==> src/rtl/uart_note_rx.sv <==
// ---------------------------------------------------------------------------
// uart_note_rx
// 8N1 serial receiver for remote note commands. Each received byte updates a
// held-note bitmap and the scale select, in the same format as the physical
// keyboard, so a host can play the instrument over a serial link.
//
// Byte format: [7] on(1)/off(0), [6:4] scale field, [3:0] key index.
//   key 0..NUM_KEYS-1 : set/clear that key, other keys untouched
//   key 13,14         : key field ignored, scale still applied
//   key 15            : all keys released
//   scale 0 keeps, 1..5 loads, 6/7 saturate to 5
//
// Ports:
//   clk        in   system clock, all logic on posedge
//   reset_n    in   asynchronous reset, ACTIVE-HIGH despite the name
//   rx         in   serial line, idle high, asynchronous to clk
//   keys       out  held-note bitmap, bit k = key k on
//   scale      out  scale select 1..5
//   rx_byte    out  last correctly framed byte
//   byte_valid out  one-cycle pulse when rx_byte/keys/scale update
//   frame_err  out  one-cycle pulse when the stop bit is sampled low
//
// Optional feature macro: NOTE_TIMEOUT_EN
//   When defined, keys are released after TIMEOUT_MS of no received byte.
// ---------------------------------------------------------------------------
module uart_note_rx #(
  parameter int CLK_HZ     = 50_000_000,
  parameter int BAUD       = 9600,
  parameter int NUM_KEYS   = 13,
  parameter int TIMEOUT_MS = 500
) (
  input  logic                clk,
  input  logic                reset_n,
  input  logic                rx,
  output logic [NUM_KEYS-1:0] keys,
  output logic [2:0]          scale,
  output logic [7:0]          rx_byte,
  output logic                byte_valid,
  output logic                frame_err
);

  localparam int DIV  = CLK_HZ / BAUD;
  localparam int HALF = DIV / 2;
  localparam int CW   = $clog2(DIV + 1);

  localparam logic [CW-1:0]       CNT_ZERO  = {CW{1'b0}};
  localparam logic [CW-1:0]       CNT_ONE   = CW'(1'b1);
  localparam logic [CW-1:0]       DIV_LAST  = CW'(DIV - 1);
  localparam logic [CW-1:0]       HALF_LAST = CW'(HALF - 1);
  localparam logic [NUM_KEYS-1:0] KEY_ONE   = NUM_KEYS'(1'b1);
  localparam logic [NUM_KEYS-1:0] KEY_NONE  = {NUM_KEYS{1'b0}};

  generate
    if (DIV < 2) begin : g_div_check
      $error("uart_note_rx: CLK_HZ/BAUD must be at least 2");
    end
  endgenerate

  typedef enum logic [2:0] {
    S_IDLE,
    S_START,
    S_DATA,
    S_STOP,
    S_BREAK,
    S_DECODE
  } state_t;

  // Apply one command byte to the held-note bitmap.
  function automatic logic [NUM_KEYS-1:0] apply_keys(input logic [NUM_KEYS-1:0] cur,
                                                     input logic [7:0]          cmd);
    logic [NUM_KEYS-1:0] mask;
    logic [NUM_KEYS-1:0] res;
    mask = KEY_ONE << cmd[3:0];
    res  = cur;
    if (cmd[3:0] == 4'hF) begin
      res = KEY_NONE;
    end else if (int'(cmd[3:0]) < NUM_KEYS) begin
      if (cmd[7]) begin
        res = cur | mask;
      end else begin
        res = cur & ~mask;
      end
    end else begin
      res = cur;
    end
    return res;
  endfunction

  // Apply the scale field: 0 keeps, 1..5 load, 6/7 saturate at 5.
  function automatic logic [2:0] apply_scale(input logic [2:0] cur,
                                             input logic [2:0] field);
    logic [2:0] res;
    case (field)
      3'd0:                         res = cur;
      3'd1, 3'd2, 3'd3, 3'd4, 3'd5: res = field;
      3'd6, 3'd7:                   res = 3'd5;
      default:                      res = cur;
    endcase
    return res;
  endfunction

  state_t              state_q, state_d;
  logic [CW-1:0]       cnt_q, cnt_d;
  logic [2:0]          bit_cnt_q, bit_cnt_d;
  logic [7:0]          shift_q, shift_d;
  logic                rx_meta_q, rx_sync_q;
  logic [NUM_KEYS-1:0] keys_q, keys_d;
  logic [2:0]          scale_q, scale_d;
  logic [7:0]          rx_byte_q, rx_byte_d;
  logic                byte_valid_q, byte_valid_d;
  logic                frame_err_q, frame_err_d;

`ifdef NOTE_TIMEOUT_EN
  localparam int TO_CYC = TIMEOUT_MS * (CLK_HZ / 1000);
  localparam int TW     = $clog2(TO_CYC + 1);
  localparam logic [TW-1:0] IDLE_ZERO = {TW{1'b0}};
  localparam logic [TW-1:0] IDLE_ONE  = TW'(1'b1);
  localparam logic [TW-1:0] IDLE_MAX  = TW'(TO_CYC);
  localparam logic [TW-1:0] IDLE_LAST = TW'(TO_CYC - 1);
  logic [TW-1:0] idle_cnt_q, idle_cnt_d;
`endif

  // Next-state, datapath and output computation.
  always_comb begin
    state_d      = state_q;
    cnt_d        = cnt_q;
    bit_cnt_d    = bit_cnt_q;
    shift_d      = shift_q;
    keys_d       = keys_q;
    scale_d      = scale_q;
    rx_byte_d    = rx_byte_q;
    byte_valid_d = 1'b0;
    frame_err_d  = 1'b0;

    case (state_q)
      S_IDLE: begin
        cnt_d = CNT_ZERO;
        if (!rx_sync_q) begin
          state_d   = S_START;
          bit_cnt_d = 3'd0;
        end else begin
          state_d = S_IDLE;
        end
      end

      // Recheck at mid start bit so a short low glitch is dropped silently.
      S_START: begin
        if (cnt_q == HALF_LAST) begin
          cnt_d = CNT_ZERO;
          if (!rx_sync_q) begin
            state_d = S_DATA;
          end else begin
            state_d = S_IDLE;
          end
        end else begin
          cnt_d = cnt_q + CNT_ONE;
        end
      end

      // LSB arrives first, so shift in from the top.
      S_DATA: begin
        if (cnt_q == DIV_LAST) begin
          cnt_d   = CNT_ZERO;
          shift_d = {rx_sync_q, shift_q[7:1]};
          if (bit_cnt_q == 3'd7) begin
            state_d = S_STOP;
          end else begin
            bit_cnt_d = bit_cnt_q + 3'd1;
          end
        end else begin
          cnt_d = cnt_q + CNT_ONE;
        end
      end

      S_STOP: begin
        if (cnt_q == DIV_LAST) begin
          cnt_d = CNT_ZERO;
          if (rx_sync_q) begin
            state_d = S_DECODE;
          end else begin
            frame_err_d = 1'b1;
            state_d     = S_BREAK;
          end
        end else begin
          cnt_d = cnt_q + CNT_ONE;
        end
      end

      // A line held low after a bad frame must go high before a new start.
      S_BREAK: begin
        if (rx_sync_q) begin
          state_d = S_IDLE;
        end else begin
          state_d = S_BREAK;
        end
      end

      S_DECODE: begin
        rx_byte_d    = shift_q;
        byte_valid_d = 1'b1;
        keys_d       = apply_keys(keys_q, shift_q);
        scale_d      = apply_scale(scale_q, shift_q[6:4]);
        state_d      = S_IDLE;
      end

      default: begin
        state_d = S_IDLE;
      end
    endcase

`ifdef NOTE_TIMEOUT_EN
    // Release all notes once the host has been silent for the timeout.
    idle_cnt_d = idle_cnt_q;
    if (state_q == S_DECODE) begin
      idle_cnt_d = IDLE_ZERO;
    end else if (idle_cnt_q == IDLE_MAX) begin
      idle_cnt_d = IDLE_MAX;
    end else if (idle_cnt_q == IDLE_LAST) begin
      idle_cnt_d = IDLE_MAX;
      keys_d     = KEY_NONE;
    end else begin
      idle_cnt_d = idle_cnt_q + IDLE_ONE;
    end
`endif
  end

  // State, synchronizer and registered outputs.
  always_ff @(posedge clk or posedge reset_n) begin
    if (reset_n) begin
      state_q      <= S_IDLE;
      cnt_q        <= CNT_ZERO;
      bit_cnt_q    <= 3'd0;
      shift_q      <= 8'h00;
      rx_meta_q    <= 1'b1;
      rx_sync_q    <= 1'b1;
      keys_q       <= KEY_NONE;
      scale_q      <= 3'd1;
      rx_byte_q    <= 8'h00;
      byte_valid_q <= 1'b0;
      frame_err_q  <= 1'b0;
`ifdef NOTE_TIMEOUT_EN
      idle_cnt_q   <= IDLE_ZERO;
`endif
    end else begin
      state_q      <= state_d;
      cnt_q        <= cnt_d;
      bit_cnt_q    <= bit_cnt_d;
      shift_q      <= shift_d;
      rx_meta_q    <= rx;
      rx_sync_q    <= rx_meta_q;
      keys_q       <= keys_d;
      scale_q      <= scale_d;
      rx_byte_q    <= rx_byte_d;
      byte_valid_q <= byte_valid_d;
      frame_err_q  <= frame_err_d;
`ifdef NOTE_TIMEOUT_EN
      idle_cnt_q   <= idle_cnt_d;
`endif
    end
  end

  assign keys       = keys_q;
  assign scale      = scale_q;
  assign rx_byte    = rx_byte_q;
  assign byte_valid = byte_valid_q;
  assign frame_err  = frame_err_q;

endmodule

==> config.mk <==
export PLATFORM = asap7
export DESIGN_NAME = uart_note_rx
export DESIGN_NICKNAME = d
export VERILOG_FILES = /design/src/rtl/uart_note_rx.sv
export SDC_FILE = /design/constraint.sdc
export NUM_CORES = 1
export LEC_CHECK = 0
export ABC_AREA = 1
export BUFFER_PORTS_ARGS = -buffer_cell BUFx2_ASAP7_75t_R
export CORE_ASPECT_RATIO = 1.1
export CORE_UTILIZATION = 45
export CORNER = TC
export DETAILED_ROUTE_END_ITERATION = 8
export PLACE_DENSITY_LB_ADDON = 0.1
export SLEW_MARGIN = 20
export SYNTH_ARGS = -nofsm -noshare
export SYNTH_HDL_FRONTEND = slang
export SYNTH_SLANG_ARGS = --single-unit
==> constraint.sdc <==
# times in ps, capacitances in fF
create_clock -name clk -period 254 [get_ports clk]
set_input_delay 50.8 -clock clk [delete_from_list [all_inputs] [get_ports clk]]
set_output_delay 50.8 -clock clk [all_outputs]
set_load 0.5 [all_outputs]
After elaboration in Yosys (flattened, before gate mapping). Index checks and enable logic that the tools add are counted.

Input port bits: 3. Output and inout bits: 26. Register bits after elaboration: 55. Word-level logic and storage cells: 78.

Magnitude comparators: 1. Eq/ne operators: 22. Add/subtract/negate cells: 2. Reductions and logical operators: 13. Shift-type cells: 1. Bitwise operators: 4. Muxes and demuxes: 24.

Operator list (count): $mux 13 (5); $pmux 13 s3 (1); $mux 3 (8); $eq 3x3->1 const B (7); $pmux 3 s5 (1); $add 13x1->13 const B (1); $and 13x13->13 (1); $eq 13x12->1 const B (1); $eq 13x13->1 const B (1); $not 13->13 (1); $or 13x13->13 (1); $shl 1x4->13 const A (1); $eq 3x2->1 const B (4); $ne 2x2->1 const B (6); $pmux 3 s2 (2); $reduce_and 4->1 (2); $eq 3x1->1 const B (2); $logic_not 3->1 (2); $mux 1 (6); $reduce_and 2->1 (3); $reduce_or 5->1 (1); $eq 4x4->1 const B (1); $lt 4x4->1 const B (1); $reduce_bool 2->1 (2); other kinds (5) (6).

Depth between registers and ports, before layout. Gate-level depths: netlist of the first run.

Word-level depth: 6. Gate-level depth with buffers: 9. Mapped depth without buffers: 8.

Worst setup path after synthesis of the first run. Ideal clock, no wire load.

Kind: flip-flop to flip-flop. From: register state_q[0]. To: register keys_q[1] (netlist: keys[1]). Cell stages (with the launch flop): 9. Library setup time: 27.8 ps. Path buffers: 1. Arrival: 238.8 ps. Period minus slack after synthesis: 266.7 ps. Data required time: 226.2 ps. Path slack: -12.7 ps. Cells stage by stage: DFFASRHQNx1 INVx2 NAND2x2 NOR2x2 INVx2 NOR2x2 BUFx4f OAI21x1 OAI22x1.

Cells in the longest elaborated chain, start to end: 2.

RTL lines: from (decl) (line 102) `state_t state_q, state_d;`; from (signal assigned) (line 245) `state_q <= state_d;`; $eq 3x3->1 (line 135) `case (state_q)`; $reduce_and 2->1 (no source line); to (signal assigned) (line 251) `keys_q <= keys_d;`; to (decl) (line 107) `logic [NUM_KEYS-1:0] keys_q, keys_d;`.

Every way passes these cells. A chain may end at the register's enable or synchronous reset.

Worst setup path after layout of the first run.
From: register cnt_q[10]. To: register cnt_q[3].

Cells in the longest elaborated chain, start to end: 3. Elaborated cells on any way between the ends: 5. Classes of those cells: eq/ne: 2; mux: 3.

RTL lines: from (decl) (line 103) `logic [CW-1:0] cnt_q, cnt_d;`; from (signal assigned) (line 246) `cnt_q <= cnt_d;`; $eq 13x12->1 / $eq 13x13->1 (equally long branches) (line 148, 162, 176); $mux 13, on equally long branches (line 148, 162, 176); $pmux 13 s3 * (line 135).

Every way passes the cells marked *; elsewhere a longest branch is shown, timed or not.

==> impl_metrics.yaml, run 1 <==
timing:
  final_hold_viol_count: 0
  tightestPinTransition_ps: 96.51
  relSlewSlack_pct: 69.84
  rsz0062_at_grt: "yes"
  holdWs_ps: 9.282
  fin_crit_sh_pct: 99.59
  min_period_ps: 253.0
  clock.fmax_mhz: 3953
  finalMaxSlewViolations: 0
  fin_skew_ps: 9.441
  finalSetupViolCount: 0
detailed_routing:
  viasPerCell: 5.720
  drtIter0Drc: 33
  drc_errors: 0
  wl_m3_um: 460
  num_vias: 3163
  wl_m4_um: 40
  ant_nets: 0
  drt_pass1_iterations: 3
  wl_per_cell_um: 1.472
  drt_wl_total_um: 814
  wl_m2_um: 290
floorplanning:
  die-width_um: 11.77
  core_area_um2: 102.4
  core.rowCount: 39
  ios: 29
  die_area_um2: 149.9
  start_util_pct: 46.13
  die_y_um: 12.74
placement:
  dp_cells: 524
  gp_congestion: 0.5248
  hpwl_um: 639.7
  dpl_cell_area_um2: 57.08
  port_buffers: 28
cts:
  tritoncts: "done"
  root_buffer: "BUFx2"
  clk_pin_slew_ps: 55
  clock_tree.buffer_depth: 2
  cts.htree.levels: 2
  numCtsBuffers: 5
  clock_latency_ps: 66
  cts.sinks: 55
global_routing:
  grt_use_total_pct: 7.035
  gr-total-overflow: 0
  grt_start_max_net_pins: 20
  grt_pass1_wl_um: 1379
  first_global_vias: 3020
synthesis:
  synthTopCellsByArea: "DFFASRHQNx1 (44%), NOR2x1 (7.2%), OAI21x1 (6.4%)"
  syn-cell-area_um2: 47.21
  synth_seq_cells: 55
  ys_seq_area_share_pct: 44.16
  synth_async_sr_flop_share_pct: 100.0
  synth.largest_area_cell: "DFFASRHQNx1"
  yosys_most_used_dff: "DFFASRHQNx1"
  synth_cell_type_count: 31
  netlist_instances: 328
  synth.avg_cell_area_um2: 0.1439
  yosys.area.top_type_share_pct: 44.16
  yosysWarnings: 1
worst_setup_path:
  crit_type: "reg2reg"
  crit_slowest_cell: "DFFASRHQNx1"
  critPathMaxFanout: 6
  cp.required_ps: 301
  worst_ep_arrival_time_ps: 300
  endpoint_kind: "flop"
  slowest_delay_ps: 71
  path_cells: "BUFx3, INVx4, NAND2x2, NOR2x2, NAND2x2, NOR2x2, NOR2x2, NOR2x2, BUFx6f, NOR2x1"
  path_common_cell: "NOR2x2"
  startpoint_type: "flop"
layout:
  fin_nets: 477
  layout.cells.non_filler: 553
  final_util_pct: 59.63
  area_delta_synth_final_pct: 29.28
  layout_common_cells: "DFFASRHQNx1 (55), TIEHIx1 (55), INVx1 (53), BUFx3 (53), BUFx2 (36)"
  final_area_um2: 61.03
  drive_gt1_share_pct: 37.47
  fillCellCount: 564
  diodes: 0
power:
  ir_drop_mv: 2.272
  powerDensity_nw_per_um2: 4620
  power_mw: 0.2819
  leakagePower_nw: 57.40
min_path:
  min_path_type: "in2async"
status:
  status: "finished clean"
job:
  maxCapViolCount: 0
cell usage after synthesis, drive strengths merged, types with 3 or more instances:
cell / count
AO21: 13
DFFASRHQN: 55
OAI21: 26
INV: 60
AND4: 4
NOR2: 49
AND2: 23
OR3: 6
XOR2: 9
NOR3: 5
AOI21: 14
OAI22: 13
BUF: 9
OR4: 3
NAND3: 4
NAND2: 22
AND3: 7
layer usage:
layer	vias to the layer above	global-route usage [%]	part of all wire, %
M7	-	0	0
M6	0	0	0
M5	0	2.191	2.7
M4	23	1.595	4.9
M3	96	15.84	57
M2	1777	14.44	36
M1	1267	-	-
worst max-delay path, delay by kind of cell (launching register included):
kind,cells,cell delay [ps]
and+or+nand+nor,7,106
buffers and inverters,3,56
DFF,1,71
flip-flops by register name, indices dropped and copies added, names as in the netlist:
signal and count:
rx_sync_q 1, byte_valid 1, cnt_q 13, rx_byte 8, frame_err 1, rx_meta_q 1
bit_cnt_q 3, shift_q 8, state_q 3, keys 13, scale 3
stage by stage:
step	worst slack (ps)	TNS, ps
after floorplan	-9.917	-57.57
after global placement	-1.528	-2.565
after detailed placement	-6.116	-24.47
after CTS	1.383	0
after global routing	-10.08	-117.6
final	1.050	0
layout make-up:
type,instances,area [um^2],area share [%]
Clock inverter,3,0.5395,0.8839
Timing Repair Buffer,94,8.296,13.59
Clock buffer,5,0.3645,0.5972
Multi-Input combinational cell,203,23.50,38.51
Tie cell,55,2.406,3.942
Sequential cell,55,20.85,34.16
Inverter,60,2.799,4.587
Tap cell,78,2.274,3.727
path summary, 6_finish.rpt:
path                              endpoint  cells after the start  slack [ps]      start
worst max-delay path              cnt_q[3]                     10           1  cnt_q[10]
worst min-delay path            rx_byte[6]                      3           9    reset_n
worst max register to register    cnt_q[3]                     10           1  cnt_q[10]
worst min register to register   rx_sync_q                      1          46  rx_meta_q
max in group asynchronous         scale[0]                      4         162    reset_n
min in group clk                 rx_meta_q                      3          11         rx
what timing repair did:
item                                    CTS  global route
setup buffers                            10             8
cloned                                    0             0
pin swaps                                 2            20
endpoints found under the setup margin   27            39
hold buffers                              3             0
hold endpoints to repair                 14             0
resized for setup                         3            19
power breakdown:
part           internal [mW]  switching [mW]  leakage, nW  total, mW
logic                0.00284          0.0124         48.6     0.0153
clock network         0.0294          0.0941        0.765      0.124
registers              0.143        0.000298         7.99      0.143
total                  0.175           0.107         57.4      0.282
cells by family (layout without fill, tap and decap cells):
group	after synthesis	in the layout	synth area share, %
other	1	55	0.09265
AOI/OAI and AO/OA	69	69	17.02
xor gates and xnor gates	11	11	3.737
DFF	55	55	44.16
buffers and inverters	69	162	8.091
and+or+nand+nor	123	123	26.90
(Power assumes the default switching activity.)
==> inputs of run 2 (changes only) <==
- PLACE_DENSITY: default -> 0.67
- PLACE_DENSITY_LB_ADDON: 0.1 -> default
==> run 2 against run 1 <==
- the run now ends with negative setup slack unresolved
- sequential cell count did not move
- critical path depth fell by 1
- count of clock-buffer cells in the layout grew 3
- sequential share of layout area grew 0.69 points
- cell area shrank 2.0%
- final cell count shrank 1.1%
- non-clock buffer count is 6 lower
- clock skew decreased by 1.7 ps
- global-route usage shrank 0.22 points
- critical path type unchanged
- largest cell class unchanged
- highest routed layer unchanged
==> impl_metrics.yaml, run 2 (synthesis results as in run 1) <==
worst_setup_path:
  reg2reg_from: "cnt_q[4]"
  crit_cells: 9
  critPathMaxFanout: 4
  worst_ep_arrival_time_ps: 302
  crit_slowest_cell: "DFFASRHQNx1"
  path_buf_inv: 2
  endpoint: "shift_q[7]"
  cp_top_family: "simple AND/OR/NAND/NOR gates"
  path_cells: "INVx4, NAND2x2, NOR2x2, NAND2x2, NOR2x2, NAND2x2, BUFx3, NOR2x1, AOI21x1"
  ff2ff_setup_slack_ps: -9
  r2r_end: "shift_q[7]"
  r2r_cells: 9
  cp.required_ps: 293
  endpoint_kind: "flop"
  crit_type: "reg2reg"
  critPathLaunch: "cnt_q[4]"
  startpoint_type: "flop"
  path_common_cell: "NAND2x2"
  slowest_delay_ps: 83
job:
  maxCapViolCount: 0
detailed_routing:
  drc_errors: 0
  drt_wl_total_um: 810
  drtIter0Drc: 49
  num_vias: 3146
  viasPerCell: 5.751
  drt_pass1_iterations: 2
  wl_per_cell_um: 1.481
  ant_nets: 0
global_routing:
  grt_use_total_pct: 6.812
  first_global_vias: 3078
  grt_pass1_wl_um: 1349
  grt_start_max_net_pins: 29
  gr-total-overflow: 0
cts:
  cts.htree.levels: 2
  clk_pin_slew_ps: 50
  root_buffer: "BUFx2"
  clock_latency_ps: 60
  cts.sinks: 55
  tritoncts: "done"
  clock_tree.buffer_depth: 2
  numCtsBuffers: 5
floorplanning:
  start_util_pct: 46.13
  die_area_um2: 149.9
  core_area_um2: 102.4
  die_y_um: 12.74
  core.rowCount: 39
  ios: 29
  die-width_um: 11.77
timing:
  finalSetupViolCount: 10
  finalMaxSlewViolations: 0
  clock.fmax_mhz: 3799
  fin_skew_ps: 7.772
  rsz0062_at_grt: "yes"
  holdWs_ps: 11.79
  setup_ws_ps: -9.247
  fin_crit_sh_pct: 103.6
  tightestPinTransition_ps: 133.8
  min_period_ps: 263.2
  relSlewSlack_pct: 58.18
  final_hold_viol_count: 0
power:
  ir_drop_mv: 2.462
  powerDensity_nw_per_um2: 4675
  power_mw: 0.2796
  leakagePower_nw: 55.11
status:
  status: "complete, but fails checks"
  violations: "negative setup slack"
placement:
  gp_congestion: 0.5341
  hpwl_um: 612.3
  port_buffers: 28
layout:
  diodes: 0
  drive_gt1_share_pct: 35.39
  area_delta_synth_final_pct: 26.71
  fin_nets: 471
  layout_common_cells: "DFFASRHQNx1 (55), TIEHIx1 (55), INVx1 (52)"
min_path:
  min_path_type: "in2async"
## run 2: stage by stage
stage	instances	utilization (%)	setup WS, ps	setup TNS [ps]	cell area [um^2]
4_1_cts	534	56.67	-4.993	-13.16	58.00
3_5_place_dp	519	55.28	-7.637	-104.9	56.59
5_1_grt	547	58.45	-16.44	-153.6	59.82
2_1_floorplan	382	-	-9.917	-57.57	49.69
3_3_place_gp	519	55.28	-5.016	-58.54	56.59
6_report	547	58.45	-9.247	-23.27	59.82
## run 2: routing by layer
layer / up-vias / wire length, um / GRT usage [%]
M6: 0 / 0 / 0
M2: 1767 / 287 / 13.69
M7: - / 0 / 0
M3: 104 / 455 / 15.61
M1: 1254 / - / -
M4: 21 / 49 / 1.865
M5: 0 / 17 / 1.753
## run 2: timing repair
item,in CTS,in global routing
cloned,0,2
hold buffers,2,0
setup endpoints to repair,33,36
endpoints found under the hold margin,1,0
gates resized for setup,0,13
pin swaps,2,4
setup buffers,5,11
## run 2: worst reg2reg max path, stage delays in order (launching register included)
cell and delay (ps):
DFFASRHQNx1 83, INVx4 14, NAND2x2 16, NOR2x2 14, NAND2x2 18, NOR2x2 19
NAND2x2 22, BUFx3 28, NOR2x1 14, AOI21x1 15
## run 2: final cells by class
type	instances	area, um^2
well taps	78	2.274
multi-input cells	203	23.11
tie cells	55	2.406
flip-flops and latches	55	20.85
fillers	571	42.53
clock buffers	8	0.7144
inverters	60	2.814
repair buffers	88	7.655
## run 2: how the worst min path moves through the flow
| stage | startpoint | slack, ps | depth (start not counted) | endpoint |
|---|---|---|---|---|
| finish | reset_n | 12 | 2 | shift_q[3] |
| detailed placement | rx_meta_q | 49 | 1 | rx_sync_q |
| global placement | rx_meta_q | 47 | 1 | rx_sync_q |
| floorplan | rx | 40 | 0 | rx_meta_q |
| CTS | reset_n | 12 | 2 | keys[7] |
| global route | reset_n | 9 | 2 | shift_q[3] |
## run 2: power by group
group          internal, mW  leakage [nW]  switching (mW)  total [mW]
sequential            0.143          7.99        0.000306       0.143
combinational       0.00231          46.3          0.0123      0.0147
clock                0.0443         0.784          0.0776       0.122
==> inputs of run 3 (changes only) <==
- clock period: 254 -> 215 ps (I/O delays scaled with it)
==> run 3 against run 2 <==
- the flow still finishes with violations (negative setup slack)
- critical path depth stayed put
- non-clock buffer count is 65 higher
- critical endpoint is now cnt_q[2]
- cell area is 12% higher
- global-route usage is 0.81 points higher
- final cell count is 12% higher
- die area stayed put
- first-iteration DRC count is 12% lower
- clock power is 29% higher
==> impl_metrics.yaml, run 3 (synthesis results as in run 1) <==
status:
  status: "complete, but fails checks"
  violations: "negative setup slack"
global_routing:
  first_global_vias: 3374
  grt_use_total_pct: 7.626
  use_m3_pct: 17.58
  grtUsagem4_pct: 1.784
  grt_start_max_net_pins: 32
  grt_pass1_wl_um: 1499
  m2_usage_pct: 15.40
  busiest_layer: "M3"
  gr-total-overflow: 0
floorplanning:
  core_area_um2: 102.4
  die_y_um: 12.74
  die-width_um: 11.77
  start_util_pct: 46.13
  die_area_um2: 149.9
  core.rowCount: 39
  ios: 29
detailed_routing:
  ant_nets: 0
  drtIter0Drc: 43
  wl_per_cell_um: 1.434
  viasPerCell: 5.520
  drt_pass1_iterations: 3
  drc_errors: 0
  num_vias: 3384
  drt_wl_total_um: 879
placement:
  gp_congestion: 0.5198
  hpwl_um: 654.7
  port_buffers: 28
  dpl_cell_area_um2: 60.59
  dp_cells: 558
  dp_slack_ps: -43.85
power:
  pwr-share-clk_pct: 45.5
  sw_frac_of_total_pct: 32.28
  combPwrFrac_pct: 5.5
  power_mw: 0.3450
  internal_power_mw: 0.2335
  netSwitchingPower_mw: 0.1114
  ir_drop_mv: 2.880
  power_frac_seq_pct: 49.0
  leakagePower_nw: 71.83
  powerDensity_nw_per_um2: 5155
layout:
  drive_gt1_share_pct: 43.93
  mostFrequentLayoutCell: "BUFx3"
  layout_common_cells: "BUFx3 (121), DFFASRHQNx1 (55), TIEHIx1 (55)"
  layout.cells.non_filler: 613
  area_delta_synth_final_pct: 41.75
  diodes: 0
  fin_nets: 537
  fillCellCount: 556
  final_area_um2: 66.92
worst_setup_path:
  crit_type: "reg2reg"
  worst_ep_arrival_time_ps: 308
  endpoint_kind: "flop"
  startpoint_type: "flop"
  cp.required_ps: 265
  critPathMaxFanout: 6
timing:
  rsz0062_at_grt: "yes"
  clock.fmax_mhz: 3870
  tightestPinTransition_ps: 97.28
  finalMaxSlewViolations: 0
  fin_crit_sh_pct: 120.2
  relSlewSlack_pct: 69.60
  fin_skew_ps: 7.525
  min_period_ps: 258.4
  final_hold_viol_count: 0
  fin_tns_setup_ps: -1225
  finalSetupViolCount: 47
  setup_ws_ps: -43.38
cts:
  numCtsBuffers: 5
  clk_pin_slew_ps: 48
  cts.sinks: 55
  tritoncts: "done"
  clock_latency_ps: 62
  clock_tree.buffer_depth: 2
  cts.htree.levels: 2
  root_buffer: "BUFx2"
min_path:
  min_path_type: "in2reg"
job:
  maxCapViolCount: 0
[run 3: cell types whose count changed in the layout (fill, tap and decap cells not counted), moves of 2 or more]
cell	previous run	this run
NOR2x2	14	17
NAND2x1	13	15
AND2x4	1	5
NOR2x1	35	32
AND2x2	22	18
BUFx6f	7	11
BUFx3	50	121
BUFx2	38	23
[run 3: per-stage QoR]
| step | hold WS [ps] | utilization (%) |
|---|---|---|
| 3_3_place_gp | 47.46 | 59.20 |
| 3_5_place_dp | 47.63 | 59.20 |
| 5_1_grt | 0.6867 | 65.38 |
| 6_report | 8.323 | 65.38 |
| 4_1_cts | 4.335 | 63.73 |
| 2_1_floorplan | 32.62 | - |
[run 3: layer usage]
metal	wire length, um	part of all wire, %	up-vias
M4	44	5.0	22
M1	-	-	1386
M6	0	0	0
M7	0	0	-
M5	18	2.0	0
M2	315	36	1883
M3	500	57	93
[run 3: path summary, 6_finish.rpt]
kind / from / to / slack (ps) / cells after the start
max reg2reg: cnt_q[8] / cnt_q[2] / -43 / 9
min: rx / rx_meta_q / 8 / 3
max: cnt_q[8] / cnt_q[2] / -43 / 9
min in group asynchronous: reset_n / bit_cnt_q[2] / 10 / 3
min reg2reg: rx_meta_q / rx_sync_q / 45 / 1
max in group asynchronous: reset_n / frame_err / 117 / 4
[run 3: power by group through the flow]
stage	Sequential, mW	Combinational [mW]	Clock, mW
4_1_cts	0.169	0.0186	0.161
5_1_grt	0.169	0.0205	0.169
2_1_floorplan	0.176	0.0131	0
3_3_place_gp	0.176	0.0176	0
6_report	0.169	0.0190	0.157
3_5_place_dp	0.176	0.0177	0
[run 3: final cells by class]
class / instances / area (um^2) / share of cell area (%)
clock buffer: 7 / 0.7436 / 1.111
tap: 78 / 2.274 / 3.399
multi-input combinational: 204 / 23.69 / 35.40
inverter: 60 / 2.814 / 4.205
timing repair buffer: 153 / 14.07 / 21.02
tie: 55 / 2.406 / 3.595
clock inverter: 1 / 0.07290 / 0.1089
sequential: 55 / 20.85 / 31.15
[run 3: what timing repair did]
item	4_1_cts	5_1_grt
hold buffers	3	0
resized for setup	22	11
setup endpoints to repair	58	67
hold endpoints to repair	15	0
gates cloned	3	0
pin swaps	14	3
setup buffers	26	17
[run 3: worst max-delay path, cell delays in order, from the launching register on]
cell and delay [ps]:
DFFASRHQNx1 80, NAND2x2 20, BUFx3 20, NOR2x1 10, NAND2x1 16, NOR2x1 16
OAI21x1 19, NOR2x1 20, BUFx3 31, NOR2x1 14
